File: config.mk
export PLATFORM = asap7
export DESIGN_NAME = ntt_op_sequencer
export DESIGN_NICKNAME = d
export VERILOG_FILES = /design/src/rtl/ntt_op_sequencer.sv
export SDC_FILE = /design/constraint.sdc
export NUM_CORES = 1
export LEC_CHECK = 0
export BUFFER_PORTS_ARGS = -buffer_cell BUFx2_ASAP7_75t_R
export CAP_MARGIN = 20
export CORE_MARGIN = 3
export CORE_UTILIZATION = 40
export CORNER = TC
export DETAILED_ROUTE_END_ITERATION = 16
export GPL_TIMING_DRIVEN = 0
export SLEW_MARGIN = 20
export SYNTH_ARGS = -nofsm -noshare
export SYNTH_HDL_FRONTEND = slang
export SYNTH_SLANG_ARGS = --single-unit
File: constraint.sdc
# times in ps, capacitances in fF
create_clock -name clk -period 630 [get_ports clk]
set_input_delay 31.5 -clock clk [delete_from_list [all_inputs] [get_ports clk]]
set_output_delay 31.5 -clock clk [all_outputs]
set_load 2 [all_outputs]
File: src/rtl/ntt_op_sequencer.sv
// Host-side command sequencer for the NTT1024 core: steps the core through one
// full polynomial multiply per start pulse, feeding operand words from a valid/ready source.
module ntt_op_sequencer #(
  parameter int unsigned W_LEN    = 1760,
  parameter int unsigned WAIT_CYC = 126,
  parameter int unsigned RD_CYC   = 26
) (
  input  logic        clk,
  input  logic        reset,
  input  logic        start,
  input  logic        reuse_w,
  input  logic [3:0]  ring_depth,
  input  logic        src_valid,
  input  logic [31:0] src_data,
  output logic        src_ready,
  output logic [4:0]  op_code,
  output logic        din_valid,
  output logic [31:0] din0,
  output logic        busy,
  output logic        done,
  output logic [3:0]  phase
);

  localparam logic [2:0] S_IDLE = 3'd0;
  localparam logic [2:0] S_GAP  = 3'd1;
  localparam logic [2:0] S_OPC  = 3'd2;
  localparam logic [2:0] S_LOAD = 3'd3;
  localparam logic [2:0] S_WAIT = 3'd4;
  localparam logic [2:0] S_READ = 3'd5;
  localparam logic [2:0] S_FIN  = 3'd6;

  localparam logic [3:0] P_IDLE  = 4'd0;
  localparam logic [3:0] P_PARAM = 4'd1;
  localparam logic [3:0] P_W     = 4'd2;
  localparam logic [3:0] P_DATA  = 4'd3;
  localparam logic [3:0] P_NTT   = 4'd4;
  localparam logic [3:0] P_PWM   = 4'd5;
  localparam logic [3:0] P_READ0 = 4'd6;
  localparam logic [3:0] P_WINV  = 4'd7;
  localparam logic [3:0] P_INTT  = 4'd8;
  localparam logic [3:0] P_READ1 = 4'd9;

  localparam logic [11:0] W_LAST    = 12'(W_LEN - 1);
  localparam logic [11:0] WAIT_LAST = 12'(WAIT_CYC - 1);
  localparam logic [11:0] RD_LAST   = 12'(RD_CYC - 1);

  function automatic logic [4:0] opcode_of(input logic [3:0] p);
    case (p)
      P_PARAM: opcode_of = 5'b00001;
      P_W:     opcode_of = 5'b00010;
      P_DATA:  opcode_of = 5'b00011;
      P_NTT:   opcode_of = 5'b00100;
      P_PWM:   opcode_of = 5'b01010;
      P_READ0: opcode_of = 5'b01011;
      P_WINV:  opcode_of = 5'b00010;
      P_INTT:  opcode_of = 5'b00111;
      P_READ1: opcode_of = 5'b01000;
      default: opcode_of = 5'b00000;
    endcase
  endfunction

  function automatic logic [3:0] next_of(input logic [3:0] p);
    case (p)
      P_PARAM: next_of = P_W;
      P_W:     next_of = P_DATA;
      P_DATA:  next_of = P_NTT;
      P_NTT:   next_of = P_PWM;
      P_PWM:   next_of = P_READ0;
      P_READ0: next_of = P_WINV;
      P_WINV:  next_of = P_INTT;
      P_INTT:  next_of = P_READ1;
      default: next_of = P_IDLE;
    endcase
  endfunction

  function automatic logic is_load(input logic [3:0] p);
    is_load = (p == P_PARAM) || (p == P_W) || (p == P_DATA) || (p == P_WINV);
  endfunction

  function automatic logic is_read(input logic [3:0] p);
    is_read = (p == P_READ0) || (p == P_READ1);
  endfunction

  logic [2:0]  state_q, state_d;
  logic [3:0]  phase_q, phase_d;
  logic [11:0] cnt_q, cnt_d;
  logic        big_q, big_d;
  logic        src_ready_q, src_ready_d;
  logic [4:0]  op_code_q, op_code_d;
  logic        din_valid_q, din_valid_d;
  logic [31:0] din0_q, din0_d;
  logic        busy_q, busy_d;
  logic        done_q, done_d;
  logic        accept;
  logic [11:0] load_last;

  always_comb begin
    case (phase_q)
      P_PARAM: load_last = 12'd2;
      P_DATA:  load_last = big_q ? 12'd2047 : 12'd1023;
      default: load_last = W_LAST;
    endcase
  end

  assign accept = (state_q == S_LOAD) && src_valid;

  always_comb begin
    state_d = state_q;
    phase_d = phase_q;
    cnt_d   = cnt_q;
    big_d   = big_q;
    case (state_q)
      S_IDLE: begin
        if (start) begin
          big_d   = (ring_depth == 4'd10);
          phase_d = reuse_w ? P_DATA : P_PARAM;
          cnt_d   = '0;
          state_d = S_GAP;
        end
      end
      S_GAP: state_d = S_OPC;
      S_OPC: begin
        cnt_d = '0;
        if (is_load(phase_q))      state_d = S_LOAD;
        else if (is_read(phase_q)) state_d = S_READ;
        else                       state_d = S_WAIT;
      end
      S_LOAD: begin
        if (src_valid) begin
          if (cnt_q == load_last) begin
            cnt_d   = '0;
            phase_d = next_of(phase_q);
            state_d = S_GAP;
          end else begin
            cnt_d = cnt_q + 12'd1;
          end
        end
      end
      S_WAIT: begin
        if (cnt_q == WAIT_LAST) begin
          cnt_d   = '0;
          phase_d = next_of(phase_q);
          state_d = S_GAP;
        end else begin
          cnt_d = cnt_q + 12'd1;
        end
      end
      S_READ: begin
        if (cnt_q == RD_LAST) begin
          cnt_d = '0;
          if (phase_q == P_READ1) begin
            state_d = S_FIN;
          end else begin
            phase_d = next_of(phase_q);
            state_d = S_GAP;
          end
        end else begin
          cnt_d = cnt_q + 12'd1;
        end
      end
      S_FIN: begin
        phase_d = P_IDLE;
        state_d = S_IDLE;
      end
      default: begin
        phase_d = P_IDLE;
        cnt_d   = '0;
        state_d = S_IDLE;
      end
    endcase
  end

  // Outputs are registered from the next state; load data lags its handshake by one cycle.
  always_comb begin
    src_ready_d = (state_d == S_LOAD);
    op_code_d   = (state_d == S_OPC) ? opcode_of(phase_d) : 5'b00000;
    din_valid_d = accept || ((state_d == S_OPC) && is_read(phase_d)) || (state_d == S_READ);
    din0_d      = accept ? src_data : '0;
    busy_d      = (state_d != S_IDLE) && (state_d != S_FIN);
    done_d      = (state_d == S_FIN);
  end

  always_ff @(posedge clk or posedge reset) begin
    if (reset) begin
      state_q     <= S_IDLE;
      phase_q     <= P_IDLE;
      cnt_q       <= '0;
      big_q       <= 1'b0;
      src_ready_q <= 1'b0;
      op_code_q   <= '0;
      din_valid_q <= 1'b0;
      din0_q      <= '0;
      busy_q      <= 1'b0;
      done_q      <= 1'b0;
    end else begin
      state_q     <= state_d;
      phase_q     <= phase_d;
      cnt_q       <= cnt_d;
      big_q       <= big_d;
      src_ready_q <= src_ready_d;
      op_code_q   <= op_code_d;
      din_valid_q <= din_valid_d;
      din0_q      <= din0_d;
      busy_q      <= busy_d;
      done_q      <= done_d;
    end
  end

  assign src_ready = src_ready_q;
  assign op_code   = op_code_q;
  assign din_valid = din_valid_q;
  assign din0      = din0_q;
  assign busy      = busy_q;
  assign done      = done_q;
  assign phase     = phase_q;

endmodule

==> results_tabular.tex, run 1 <==
\begin{tabular}{lr}
\hline
Metric & Value \\
\hline
\multicolumn{2}{l}{\textbf{Floorplanning}} \\
Die Width & 16.74 um \\
Number of ports placed on the die boundary & 86 \\
Site Rows & 38 \\
Die extent in y & 16.74 um \\
Initial standard-cell utilization of the core & 0.4209 \\
Die Outline Area & 280.4 um2 \\
Area of the core region & 109.7 um2 \\
\multicolumn{2}{l}{\textbf{Clock tree}} \\
Longest Clk Path Bufs & 2 \\
Post-CTS resize count & 0 \\
Setup fix buffers added after clock tree synthesis & 0 \\
Cell at the root of the clock tree & BUFx4\_ASAP7\_75t\_R \\
Clock input transition at the sequential cells of the worst setup and hold paths & 21 ps \\
Total number of clock tree sinks & 60 \\
Clock Latency Late Sink & 61 ps \\
CTS tree & built \\
Number of H-tree levels & 3 \\
Hold\_buf cts & 35 \\
Number of buffers created by CTS & 9 \\
\multicolumn{2}{l}{\textbf{Logic synthesis}} \\
Mapped Cells & 330 \\
Post-synthesis cell type count & $\sim$40 \\
Synth Register Bits & 60 \\
Post-synthesis share of cell area spent on full adders, half adders and majority gates & 0.002842 \\
Fraction of the mapped netlist area in compound gates & 0.1168 \\
Mapped Area & 46.18 um2 \\
Count of warnings emitted by yosys & 1 \\
Post-synthesis share of cell area spent on xor and xnor gates & 0.02147 \\
Post-synthesis sequential area ratio & 0.4926 \\
Mean instance size in the synthesized netlist & approximately 0.14 um2 \\
Dominant combinational cell family by area after synthesis & simple AND/OR/NAND/NOR gates \\
Simple-gate share of the synthesized area & 0.2738 \\
\multicolumn{2}{l}{\textbf{Pwr}} \\
Total leakage power & 53.16 nW \\
Power share of the combinational group & 0.090 \\
IR Drop Worst-Case VDD & 1519 uV \\
Clk pwr share & 0.520 \\
Share of power burned in registers & 0.391 \\
Switching pwr & 0.04793 mW \\
Switching share of power & 0.2879 \\
Internal power & 0.1185 mW \\
Power per cell area & 2674 mW/mm2 \\
Total power draw & 0.1665 mW \\
\multicolumn{2}{l}{\textbf{GRT}} \\
Global Route M3 Usage & 0.08132 \\
First-pass GRT wire length & 1748 um \\
Global route overflow & 0 \\
M4 track utilization from global routing & 0.02828 \\
Total track usage & 0.04825 \\
M2 Use GR & 0.1057 \\
Via count of the first global-routing pass & 3335 \\
GRT busiest layer & M2 \\
Maximum number of pins on one net before global-route repair & 25 \\
\multicolumn{2}{l}{\textbf{Placement}} \\
Final RePlAce weighted congestion & 0.5363 \\
Post-detailed-placement half-perimeter wirelength & 885.2 um \\
Number of port buffers & 84 \\
Total instance count after detailed placement & 551 \\
Place WS & 223.0 ps \\
Placed instance area & a little under 60 um2 \\
\multicolumn{2}{l}{\textbf{Timing}} \\
Setup Total Neg Slack & 0 ps \\
Setup repair after global routing missed its margin & false \\
Max-slew violation count & 0 \\
Worst slack on hold paths & between 4 and 5 ps \\
Final-report setup violation count & 0 \\
Total count of hold-check failures in the final report & 0 \\
Maximum achievable frequency & 2411 MHz \\
Slew at the pin closest to its max-slew limit & 87.09 ps \\
Normalized max-slew margin & 0.7279 \\
Final Skew & 3.523 ps \\
Part of the cycle the worst path needs & 0.6582 \\
Shortest clock period the worst path allows after layout & roughly 410 ps \\
Setup ws final & 215.3 ps \\
\multicolumn{2}{l}{\textbf{Final layout}} \\
Filler cell count in the final layout & 590 \\
Post-route cell area & 62.26 um2 \\
Utilization after layout & 0.5675 \\
Area added between synthesis and finish & 34.83\% \\
Reg area & 22.74 um2 \\
Fin nets & 566 \\
Post-route non-filler standard cell count & 605 \\
Fraction of layout cells with a size suffix above 1 & 0.4348 \\
Multi-input gate area & 19.16 um2 \\
Diodes inserted & 0 \\
\multicolumn{2}{l}{\textbf{Worst setup path}} \\
Max stage delay cell, worst path & DFFASRHQNx1\_ASAP7\_75t\_R \\
Delay of the slowest cell on the worst path & between 60 and 70 ps \\
Startpoint of the worst-slack reg-to-reg timing path & phase[0] \\
Data arrival at the endpoint of the critical path & 458 ps \\
Startpoint type of the worst setup path & flip-flop \\
Critical Path Start & phase[0] \\
Crit Path Category & reg -> reg \\
CP endpoint kind & flip-flop \\
Critical path, cell by cell & BUFx2 > NOR2x1 > AND4x1 > OA211x2 > AND4x2 > AOI211x1 > OR3x1 > BUFx3 > NOR2x1 > AND3x1 > OA21x2 \\
Maximum net fanout on the critical path & 10 \\
Most repeated library cell on the critical path & NOR2x1\_ASAP7\_75t\_R \\
Required time of the worst setup path & just under 700 ps \\
\multicolumn{2}{l}{\textbf{Flow run}} \\
Number of violations of the max-capacitance limit & 0 \\
\multicolumn{2}{l}{\textbf{Drt}} \\
Via count normalized by instance count & 5.732 \\
Detailed-route wire length & 1105 um \\
Average wire per standard cell & 1.826 um \\
DR DRC count & 0 \\
Count of TritonRoute iterations in the first routing pass & 4 \\
Number of design-rule violations left by the first detailed-router iteration & 115 \\
Routed Antenna Nets & 0 \\
Overall via count from detail\_route & $\sim$3500 \\
\multicolumn{2}{l}{\textbf{Hold path}} \\
Worst hold-check path type & in -> reg \\
Hold\_sp & src\_data[16] \\
\multicolumn{2}{l}{\textbf{Run status}} \\
Status & completed \\
\hline
\end{tabular}
==> cells in the mapped netlist <==
master,number,share of area
XNOR2x1_ASAP7_75t_R,2,0.0076
TIEHIx1_ASAP7_75t_R,1,0.00095
BUFx6f_ASAP7_75t_R,1,0.0032
OR3x1_ASAP7_75t_R,14,0.027
BUFx4f_ASAP7_75t_R,2,0.0051
AND3x1_ASAP7_75t_R,25,0.047
MAJx2_ASAP7_75t_R,1,0.0028
AND4x2_ASAP7_75t_R,1,0.0025
OAI22x1_ASAP7_75t_R,2,0.0063
NAND3x1_ASAP7_75t_R,1,0.0035
AND4x1_ASAP7_75t_R,9,0.020
NOR2x1_ASAP7_75t_R,15,0.028
DFFASRHQNx1_ASAP7_75t_R,60,0.49
OAI21x1_ASAP7_75t_R,8,0.020
OR2x2_ASAP7_75t_R,6,0.011
INVx1_ASAP7_75t_R,55,0.052
INVx4_ASAP7_75t_R,1,0.0019
AND2x2_ASAP7_75t_R,40,0.076
TIELOx1_ASAP7_75t_R,1,0.00095
NAND2x1_ASAP7_75t_R,14,0.027
OR4x1_ASAP7_75t_R,6,0.013
AO22x1_ASAP7_75t_R,2,0.0057
BUFx3_ASAP7_75t_R,3,0.0057
NAND2x2_ASAP7_75t_R,1,0.0032
INVx2_ASAP7_75t_R,3,0.0038
AOI221x1_ASAP7_75t_R,1,0.0044
OA21x2_ASAP7_75t_R,7,0.015
AND5x1_ASAP7_75t_R,4,0.010
AO221x1_ASAP7_75t_R,2,0.0063
AND2x4_ASAP7_75t_R,1,0.0032
BUFx2_ASAP7_75t_R,11,0.017
OR3x2_ASAP7_75t_R,1,0.0022
XNOR2x2_ASAP7_75t_R,2,0.0069
OA211x2_ASAP7_75t_R,4,0.010
AOI21x1_ASAP7_75t_R,4,0.010
AOI211x1_ASAP7_75t_R,2,0.0076
AO21x1_ASAP7_75t_R,11,0.021
AO32x1_ASAP7_75t_R,2,0.0051
INVx3_ASAP7_75t_R,1,0.0016
XOR2x2_ASAP7_75t_R,2,0.0069
OA31x2_ASAP7_75t_R,1,0.0047
==> sequential cells by signal (all words and copies together), names as in the netlist <==
name and count:
big_q 1, busy 1, cnt_q 12, din0 32
din_valid 1, done 1, op_code 4, phase 4
src_ready 1, state_q 3
==> cell type report <==
type,count,area share
clock buffers,12,0.02412
inverters,60,0.04426
repair buffers,125,0.1534
well taps,76,0.03560
plain buffers,17,0.02319
tie cells,61,0.04286
clock inverters,3,0.003513
flip-flops and latches,60,0.3653
multi-input cells,191,0.3077
==> cell families after synthesis <==
| group | Yosys count |
|---|---|
| DFF | 60 |
| buffers and inverters | 77 |
| adders and majority gates | 1 |
| and+or+nand+nor | 138 |
| AOI/OAI and AO/OA | 46 |
| other | 2 |
| xor gates and xnor gates | 6 |
==> worst max-delay path, delay by kind of cell (launching register included) <==
| kind | cells | cell delay [ps] |
|---|---|---|
| AO/OA/AOI/OAI | 3 | 79 |
| buffers and inverters | 2 | 67 |
| flip-flops | 1 | 69 |
| AND/OR/NAND/NOR | 6 | 179 |
==> worst paths after layout <==
path	slack, ps	to	cells past startpoint
setup / recovery	215	op_code[0]	11
hold / removal	4	din0[16]	3
setup reg to reg	215	op_code[0]	11
hold reg to reg	57	big_q	1
max in group asynchronous	515	din_valid	6
min in group asynchronous	19	cnt_q[3]	4
==> placed cells by master, fill, tap and decap left out, types with 8 or more instances in the layout <==
cell / instances
NAND2x1_ASAP7_75t_R: 14
AND4x1_ASAP7_75t_R: 9
OAI21x1_ASAP7_75t_R: 8
INVx1_ASAP7_75t_R: 54
AO21x1_ASAP7_75t_R: 11
AND3x1_ASAP7_75t_R: 25
TIEHIx1_ASAP7_75t_R: 60
DFFASRHQNx1_ASAP7_75t_R: 60
OR3x1_ASAP7_75t_R: 14
BUFx2_ASAP7_75t_R: 134
BUFx4_ASAP7_75t_R: 9
NOR2x1_ASAP7_75t_R: 15
AND2x2_ASAP7_75t_R: 40
==> layer usage <==
| layer | vias up | wire, um |
|---|---|---|
| M1 | 1391 | - |
| M2 | 1859 | 449 |
| M3 | 171 | 452 |
| M4 | 47 | 129 |
| M5 | 0 | 74 |
| M6 | 0 | 0 |
| M7 | - | 0 |
==> power by group through the flow <==
| stage | combinational (mW) | clock [mW] | sequential, mW |
|---|---|---|---|
| floorplan | 0.00482 | 0 | 0.0671 |
| global placement | 0.00951 | 0 | 0.0671 |
| detailed placement | 0.0108 | 0 | 0.0671 |
| CTS | 0.0145 | 0.0879 | 0.0650 |
| global route | 0.0160 | 0.0924 | 0.0649 |
| finish | 0.0149 | 0.0865 | 0.0650 |
Power figures use the tool's default switching activity.
==> run 2, diff against run 1 <==
- clock period: 630 -> 405 ps (I/O delays scaled with it)
==> results_tabular.tex, run 2 (synthesized netlist as in run 1, its figures left out) <==
\begin{tabular}{lr}
\hline
Metric & Value \\
\hline
\multicolumn{2}{l}{\textbf{Placement}} \\
Number of port buffers & 84 (unchanged) \\
Placed instance area & 57.69 um2 (unchanged) \\
Place WS & -2.003 ps (-225.0 ps) \\
Total instance count after detailed placement & 551 (unchanged) \\
Post-detailed-placement half-perimeter wirelength & 885.2 um (unchanged) \\
Final RePlAce weighted congestion & 0.5363 (unchanged) \\
\multicolumn{2}{l}{\textbf{Timing}} \\
Part of the cycle the worst path needs & 0.9739 (+0.3157) \\
Setup ws final & 10.56 ps (-204.8 ps) \\
Normalized max-slew margin & 0.7245 (-0.003327) \\
Final-report setup violation count & 0 (unchanged) \\
Setup repair after global routing missed its margin & false \\
Final Skew & 3.810 ps (+0.2870 ps) \\
Total count of hold-check failures in the final report & 0 (unchanged) \\
Maximum achievable frequency & 2535 MHz (+5.1\%) \\
Max-slew violation count & 0 (unchanged) \\
Slew at the pin closest to its max-slew limit & 88.15 ps (+1.064 ps) \\
Shortest clock period the worst path allows after layout & 394.4 ps (-20.25 ps) \\
\multicolumn{2}{l}{\textbf{Clock tree}} \\
Total number of clock tree sinks & 60 (unchanged) \\
Clock Latency Late Sink & 61 ps (about the same) \\
Number of H-tree levels & 3 (unchanged) \\
CTS tree & built \\
Longest Clk Path Bufs & 2 (unchanged) \\
Number of buffers created by CTS & 9 (unchanged) \\
Clock input transition at the sequential cells of the worst setup and hold paths & 21 ps (about the same) \\
Cell at the root of the clock tree & BUFx4\_ASAP7\_75t\_R \\
\multicolumn{2}{l}{\textbf{Flow run}} \\
Number of violations of the max-capacitance limit & 0 (unchanged) \\
\multicolumn{2}{l}{\textbf{Floorplanning}} \\
Site Rows & 38 (unchanged) \\
Die extent in y & 16.74 um (unchanged) \\
Number of ports placed on the die boundary & 86 (unchanged) \\
Die Outline Area & 280.4 um2 (unchanged) \\
Area of the core region & 109.7 um2 (unchanged) \\
Die Width & 16.74 um (unchanged) \\
Initial standard-cell utilization of the core & 0.4209 (unchanged) \\
\multicolumn{2}{l}{\textbf{Drt}} \\
Number of design-rule violations left by the first detailed-router iteration & 126 (+9.6\%) \\
Average wire per standard cell & 1.793 um (-1.9\%) \\
M2 WL & 454 um (+1.1\%) \\
Detailed-route wire length & 1158 um (+4.8\%) \\
Routed length on M4 & 129 um (unchanged) \\
DR DRC count & 0 (unchanged) \\
Overall via count from detail\_route & 3636 (+4.8\%) \\
Count of TritonRoute iterations in the first routing pass & 4 (unchanged) \\
Via count normalized by instance count & 5.628 (-1.8\%) \\
Routed Antenna Nets & 0 (unchanged) \\
M3 wire length & 506 um (+12\%) \\
\multicolumn{2}{l}{\textbf{Worst setup path}} \\
Maximum net fanout on the critical path & 6 (-4) \\
Most repeated library cell on the critical path & AND3x1\_ASAP7\_75t\_R \\
Critical path, cell by cell & AND4x1 > AND3x1 > AO21x2 > AND3x1 > AOI211x1 > OR3x1 > BUFx3 > NOR2x1 > AND3x1 > OA21x2 \\
CP endpoint kind & flip-flop \\
Startpoint type of the worst setup path & flip-flop \\
Max stage delay cell, worst path & DFFASRHQNx1\_ASAP7\_75t\_R \\
Cell depth of the worst setup path & 10 (-1) \\
Worst R2R Path Depth & 10 (-1) \\
Crit Path Category & reg -> reg \\
Required time of the worst setup path & 449 ps (-225 ps) \\
Buffers plus inverters on the worst setup path & 1 (-1) \\
Delay of the slowest cell on the worst path & 76 ps (+7 ps) \\
Data arrival at the endpoint of the critical path & 439 ps (-20 ps) \\
Cell family with most CP delay & simple AND/OR/NAND/NOR gates \\
\multicolumn{2}{l}{\textbf{Pwr}} \\
Total leakage power & 58.01 nW (+9.1\%) \\
Power per cell area & 4031 mW/mm2 (+51\%) \\
IR Drop Worst-Case VDD & 2572 uV (+69\%) \\
\multicolumn{2}{l}{\textbf{GRT}} \\
Maximum number of pins on one net before global-route repair & 25 (unchanged) \\
Total track usage & 0.05033 (+0.002083) \\
Global route overflow & 0 (unchanged) \\
Via count of the first global-routing pass & 3599 (+7.9\%) \\
First-pass GRT wire length & 1833 um (+4.9\%) \\
\multicolumn{2}{l}{\textbf{Final layout}} \\
Area added between synthesis and finish & 42.00\% \\
Post-route non-filler standard cell count & 646 (+6.8\%) \\
Diodes inserted & 0 (unchanged) \\
Flip-flop count of the largest register, all copies and words added & 32 (unchanged) \\
Most common cell after layout, fill and taps aside & BUFx2\_ASAP7\_75t\_R \\
Filler cell count in the final layout & 604 (+2.4\%) \\
Fin nets & 607 (+7.2\%) \\
Post-route cell area & 65.57 um2 (+5.3\%) \\
Most used cells in the layout excluding fill and tap cells & BUFx2\_ASAP7\_75t\_R, DFFASRHQNx1\_ASAP7\_75t\_R, TIEHIx1\_ASAP7\_75t\_R, INVx1\_ASAP7\_75t\_R, AND2x2\_ASAP7\_75t\_R \\
Reg area & 22.74 um2 (unchanged) \\
Fraction of layout cells with a size suffix above 1 & 0.4807 (+0.04592) \\
Multi-input gate area & 19.20 um2 (+0.23\%) \\
\multicolumn{2}{l}{\textbf{Run status}} \\
Status & completed \\
\multicolumn{2}{l}{\textbf{Hold path}} \\
Worst hold-check path type & in -> async \\
\hline
\end{tabular}
run 2: final cells by class:
type,instances,area share
Buffer,17,0.02335
Clock buffer,12,0.02290
Clock inverter,3,0.003336
Inverter,60,0.04203
Multi-Input combinational cell,191,0.2929
Sequential cell,60,0.3469
Tap cell,76,0.03380
Tie cell,61,0.04069
Timing Repair Buffer,166,0.1941
run 2: where the power goes:
| group | internal [mW] | switching, mW |
|---|---|---|
| Combinational | 0.0155 | 0.0129 |
| Sequential | 0.101 | 0 |
| Clock | 0.0715 | 0.0633 |
| Total | 0.188 | 0.0761 |
run 2: layer usage:
metal	GRT usage	vias to the layer above	part of all wire
M5	0.02213	0	0.059
M4	0.02911	47	0.11
M6	0	0	0
M2	0.1061	1946	0.39
M1	-	1474	-
M7	0	-	0
M3	0.09087	169	0.44
run 2: per-stage QoR:
step | TNS [ps] | util | power (mW) | hold slack, ps
after floorplan | 0 | - | 0.1119 | 27.04
after global placement | -4.555 | 0.5205 | 0.1192 | 43.89
after detailed placement | -3.809 | 0.5259 | 0.1211 | 43.27
after CTS | 0 | 0.5889 | 0.2659 | 0.5431
after global routing | 0 | 0.5977 | 0.2753 | 4.844
final | 0 | 0.5977 | 0.2643 | 7.550
run 2: timing repair:
item	4_1_cts	5_1_grt
pin swaps	1	4
endpoints found under the setup margin	5	6
setup buffers	0	9
gates resized for setup	3	3
endpoints found under the hold margin	50	1
hold buffers	70	1
run 2: worst paths after layout:
kind | start | to | slack (ps)
setup / recovery | cnt_q[7] | op_code[0] | 11
hold / removal | reset | cnt_q[3] | 8
max in group asynchronous | reset | din_valid | 300
setup reg to reg | cnt_q[7] | op_code[0] | 11
hold reg to reg | big_q | big_q | 74
min in group clk | src_data[16] | din0[16] | 10
run 2: worst reg2reg max path, stage by stage (launching register included):
cell	delay [ps]
DFFASRHQNx1_ASAP7_75t_R	76
AND4x1_ASAP7_75t_R	38
AND3x1_ASAP7_75t_R	43
AO21x2_ASAP7_75t_R	38
AND3x1_ASAP7_75t_R	34
AOI211x1_ASAP7_75t_R	21
OR3x1_ASAP7_75t_R	33
BUFx3_ASAP7_75t_R	26
NOR2x1_ASAP7_75t_R	18
AND3x1_ASAP7_75t_R	29
OA21x2_ASAP7_75t_R	23
==> run 3, diff against run 2 <==
- ABC_AREA: unset -> 1
==> results_tabular.tex, run 3 <==
\begin{tabular}{lr}
\hline
Metric & Value \\
\hline
\multicolumn{2}{l}{\textbf{Placement}} \\
Placed instance area & 66.92 um2 (+16\%) \\
Final RePlAce weighted congestion & 0.5325 (-0.71\%) \\
Total instance count after detailed placement & 667 (+21\%) \\
Place WS & 6.493 ps (+8.497 ps) \\
Number of port buffers & 83 (-1.2\%) \\
Post-detailed-placement half-perimeter wirelength & 1085 um (+23\%) \\
\multicolumn{2}{l}{\textbf{Timing}} \\
Setup repair after global routing missed its margin & false \\
Normalized max-slew margin & 0.6652 (-0.05932) \\
Setup ws final & 16.18 ps (+5.622 ps) \\
Final Skew & 4.570 ps (+0.7600 ps) \\
Worst slack on hold paths & 6.763 ps (-0.7870 ps) \\
Maximum achievable frequency & 2572 MHz (+1.4\%) \\
Final-report setup violation count & 0 (unchanged) \\
Shortest clock period the worst path allows after layout & 388.8 ps (-5.622 ps) \\
Total count of hold-check failures in the final report & 0 (unchanged) \\
Part of the cycle the worst path needs & 0.9601 (-0.01388) \\
Slew at the pin closest to its max-slew limit & 107.1 ps (+18.98 ps) \\
Setup Total Neg Slack & 0 ps (unchanged) \\
Max-slew violation count & 0 (unchanged) \\
\multicolumn{2}{l}{\textbf{Worst setup path}} \\
Capture point of the worst reg-to-reg path & din\_valid \\
Worst R2R Path Depth & 14 (+4) \\
CP endpoint kind & flip-flop \\
Crit Path Category & reg -> reg \\
Worst setup endpoint & din\_valid \\
Critical Path Start & phase[2] \\
Startpoint type of the worst setup path & flip-flop \\
Maximum net fanout on the critical path & 7 (+1) \\
Required time of the worst setup path & 448 ps (about the same) \\
Data arrival at the endpoint of the critical path & 432 ps (-7 ps) \\
Minimum setup slack among reg-to-reg paths & 16 ps (+6 ps) \\
Startpoint of the worst-slack reg-to-reg timing path & phase[2] \\
\multicolumn{2}{l}{\textbf{GRT}} \\
First-pass GRT wire length & 2154 um (+18\%) \\
Via count of the first global-routing pass & 4162 (+16\%) \\
Global route overflow & 0 (unchanged) \\
Total track usage & 0.05272 (+0.002394) \\
Maximum number of pins on one net before global-route repair & 25 (unchanged) \\
\multicolumn{2}{l}{\textbf{Drt}} \\
Routed Antenna Nets & 0 (unchanged) \\
Number of design-rule violations left by the first detailed-router iteration & 88 (-30\%) \\
Overall via count from detail\_route & 4431 (+22\%) \\
Count of TritonRoute iterations in the first routing pass & 4 (unchanged) \\
Average wire per standard cell & 1.802 um (+0.52\%) \\
DR DRC count & 0 (unchanged) \\
Via count normalized by instance count & 5.853 (+4.0\%) \\
Detailed-route wire length & 1364 um (+18\%) \\
\multicolumn{2}{l}{\textbf{Clock tree}} \\
Number of H-tree levels & 3 (unchanged) \\
Cell at the root of the clock tree & BUFx4\_ASAP7\_75t\_R \\
Longest Clk Path Bufs & 2 (unchanged) \\
Number of buffers created by CTS & 9 (unchanged) \\
CTS tree & built \\
Clock input transition at the sequential cells of the worst setup and hold paths & 21 ps (about the same) \\
Clock Latency Late Sink & 63 ps (+2 ps) \\
Total number of clock tree sinks & 60 (unchanged) \\
\multicolumn{2}{l}{\textbf{Final layout}} \\
Post-route non-filler standard cell count & 757 (+17\%) \\
Flip-flop count of the largest register, all copies and words added & 32 (unchanged) \\
Fraction of layout cells with a size suffix above 1 & 0.3640 (-0.1167) \\
Most common cell after layout, fill and taps aside & BUFx2\_ASAP7\_75t\_R \\
Multi-input gate area & 26.45 um2 (+38\%) \\
Diodes inserted & 0 (unchanged) \\
Reg area & 22.74 um2 (unchanged) \\
Filler cell count in the final layout & 723 (+20\%) \\
Post-route cell area & 74.30 um2 (+13\%) \\
Most used cells in the layout excluding fill and tap cells & BUFx2\_ASAP7\_75t\_R, INVx1\_ASAP7\_75t\_R, AND3x1\_ASAP7\_75t\_R, DFFASRHQNx1\_ASAP7\_75t\_R, TIEHIx1\_ASAP7\_75t\_R \\
Fin nets & 709 (+17\%) \\
Utilization after layout & 0.5591 (-0.03855) \\
Area added between synthesis and finish & 34.28\% \\
\multicolumn{2}{l}{\textbf{Flow run}} \\
Number of violations of the max-capacitance limit & 0 (unchanged) \\
\multicolumn{2}{l}{\textbf{Logic synthesis}} \\
Fraction of synthesis flops using an asynchronous set or reset pin & 1.000 (unchanged) \\
Cells taking the most area after synthesis & DFFASRHQNx1\_ASAP7\_75t\_R, AND3x1\_ASAP7\_75t\_R, INVx1\_ASAP7\_75t\_R, NOR2x1\_ASAP7\_75t\_R, NAND2x1\_ASAP7\_75t\_R \\
Count of warnings emitted by yosys & 1 (unchanged) \\
Post-synthesis cell type count & 33 (-20\%) \\
Mapped Cells & 439 (+33\%) \\
Post-synthesis sequential area ratio & 0.4111 (-0.08151) \\
Commonest cells post-synth & INVx1\_ASAP7\_75t\_R, AND3x1\_ASAP7\_75t\_R, DFFASRHQNx1\_ASAP7\_75t\_R \\
Mapped Area & 55.33 um2 (+20\%) \\
Post-synth top area cell & DFFASRHQNx1\_ASAP7\_75t\_R \\
Synth Register Bits & 60 (unchanged) \\
Most numerous cell in the Yosys netlist & INVx1\_ASAP7\_75t\_R \\
Top flip-flop cell by instance count after synthesis & DFFASRHQNx1\_ASAP7\_75t\_R \\
Mean instance size in the synthesized netlist & 0.1260 um2 (-9.9\%) \\
Fraction of post-synthesis cell area in the top cell type by area & 0.4111 (-0.08151) \\
\multicolumn{2}{l}{\textbf{Floorplanning}} \\
Number of ports placed on the die boundary & 86 (unchanged) \\
Die extent in y & 17.76 um (+6.1\%) \\
Initial standard-cell utilization of the core & 0.4164 (-0.004529) \\
Site Rows & 42 (+11\%) \\
Die Width & 17.76 um (+6.1\%) \\
Area of the core region & 132.9 um2 (+21\%) \\
Die Outline Area & 315.5 um2 (+13\%) \\
\multicolumn{2}{l}{\textbf{Pwr}} \\
IR Drop Worst-Case VDD & 3257 uV (+27\%) \\
Total power draw & 0.6998 mW (+160\%) \\
Power per cell area & 9419 mW/mm2 (+130\%) \\
Total leakage power & 56.80 nW (-2.1\%) \\
\multicolumn{2}{l}{\textbf{Hold path}} \\
Worst hold-check path type & in -> reg \\
\multicolumn{2}{l}{\textbf{Run status}} \\
Status & completed \\
\hline
\end{tabular}
run 3: cell count changes in the layout (fill, tap and decap cells not counted), sizes merged, moves of 5 or more:
cell / change
NOR2: +30
AND3: +36
NAND2: +30
INV: +35
OR4: -6
NAND3: +11
OR2: -5
OR3: -7
AND2: -24
AND4: -8
OAI21: +12
AOI21: +18
run 3: worst min path at each step:
stage	start	to	slack, ps	cells past startpoint
after floorplan	src_data[0]	din0[0]	23	1
after global placement	src_data[28]	din0[28]	41	2
after detailed placement	src_data[18]	din0[18]	41	2
after CTS	src_valid	din0[0]	1	3
after global routing	src_data[15]	din0[15]	1	4
final	src_data[3]	din0[3]	7	4
run 3: per-layer routing:
metal / global-route usage / share of wire / wire length, um / vias up
M1: - / - / - / 1758
M6: 0 / 0 / 0 / 0
M7: 0 / 0 / 0 / -
M3: 0.09402 / 0.43 / 589 / 233
M5: 0.01744 / 0.035 / 48 / 0
M4: 0.02374 / 0.11 / 144 / 37
M2: 0.1234 / 0.43 / 580 / 2403
run 3: kinds of logic after synthesis:
group / share of synthesized area
xor gates and xnor gates: 0.008696
other: 0.001581
and+or+nand+nor: 0.3441
buffers and inverters: 0.1094
AOI/OAI and AO/OA: 0.1252
DFF: 0.4111
run 3: timing repair:
| action | 4_1_cts | 5_1_grt |
|---|---|---|
| gates resized for setup | 0 | 0 |
| setup buffers | 0 | 2 |
| hold buffers | 71 | 1 |
| endpoints found under the setup margin | 0 | 5 |
| hold endpoints to repair | 57 | 1 |
run 3: where the power goes:
part	switching, mW	leakage, nW	internal, mW
Combinational	0.236	45.7	0.159
Clock	0.0634	2.37	0.0792
Sequential	0.0146	8.74	0.148
Total	0.314	56.8	0.386
run 3: layout make-up:
class | count | area share
well taps | 84 | 0.03297
flip-flops and latches | 60 | 0.3061
plain buffers | 20 | 0.02296
multi-input cells | 261 | 0.3560
tie cells | 61 | 0.03591
inverters | 96 | 0.05867
repair buffers | 159 | 0.1619
clock buffers | 14 | 0.02316
clock inverters | 2 | 0.002355
run 3: worst max-delay path, cell delays in order (launching register included):
cell and delay (ps):
DFFASRHQNx1_ASAP7_75t_R 82, AND2x4_ASAP7_75t_R 42, NAND2x1_ASAP7_75t_R 30, OAI21x1_ASAP7_75t_R 19, OAI21x1_ASAP7_75t_R 15, NOR2x1_ASAP7_75t_R 22, INVx1_ASAP7_75t_R 14, NOR2x1_ASAP7_75t_R 15
AOI21x1_ASAP7_75t_R 29, OAI21x1_ASAP7_75t_R 17, NOR2x1_ASAP7_75t_R 20, NAND2x2_ASAP7_75t_R 16, NOR2x2_ASAP7_75t_R 17, NOR2x1_ASAP7_75t_R 15, OAI21x1_ASAP7_75t_R 13
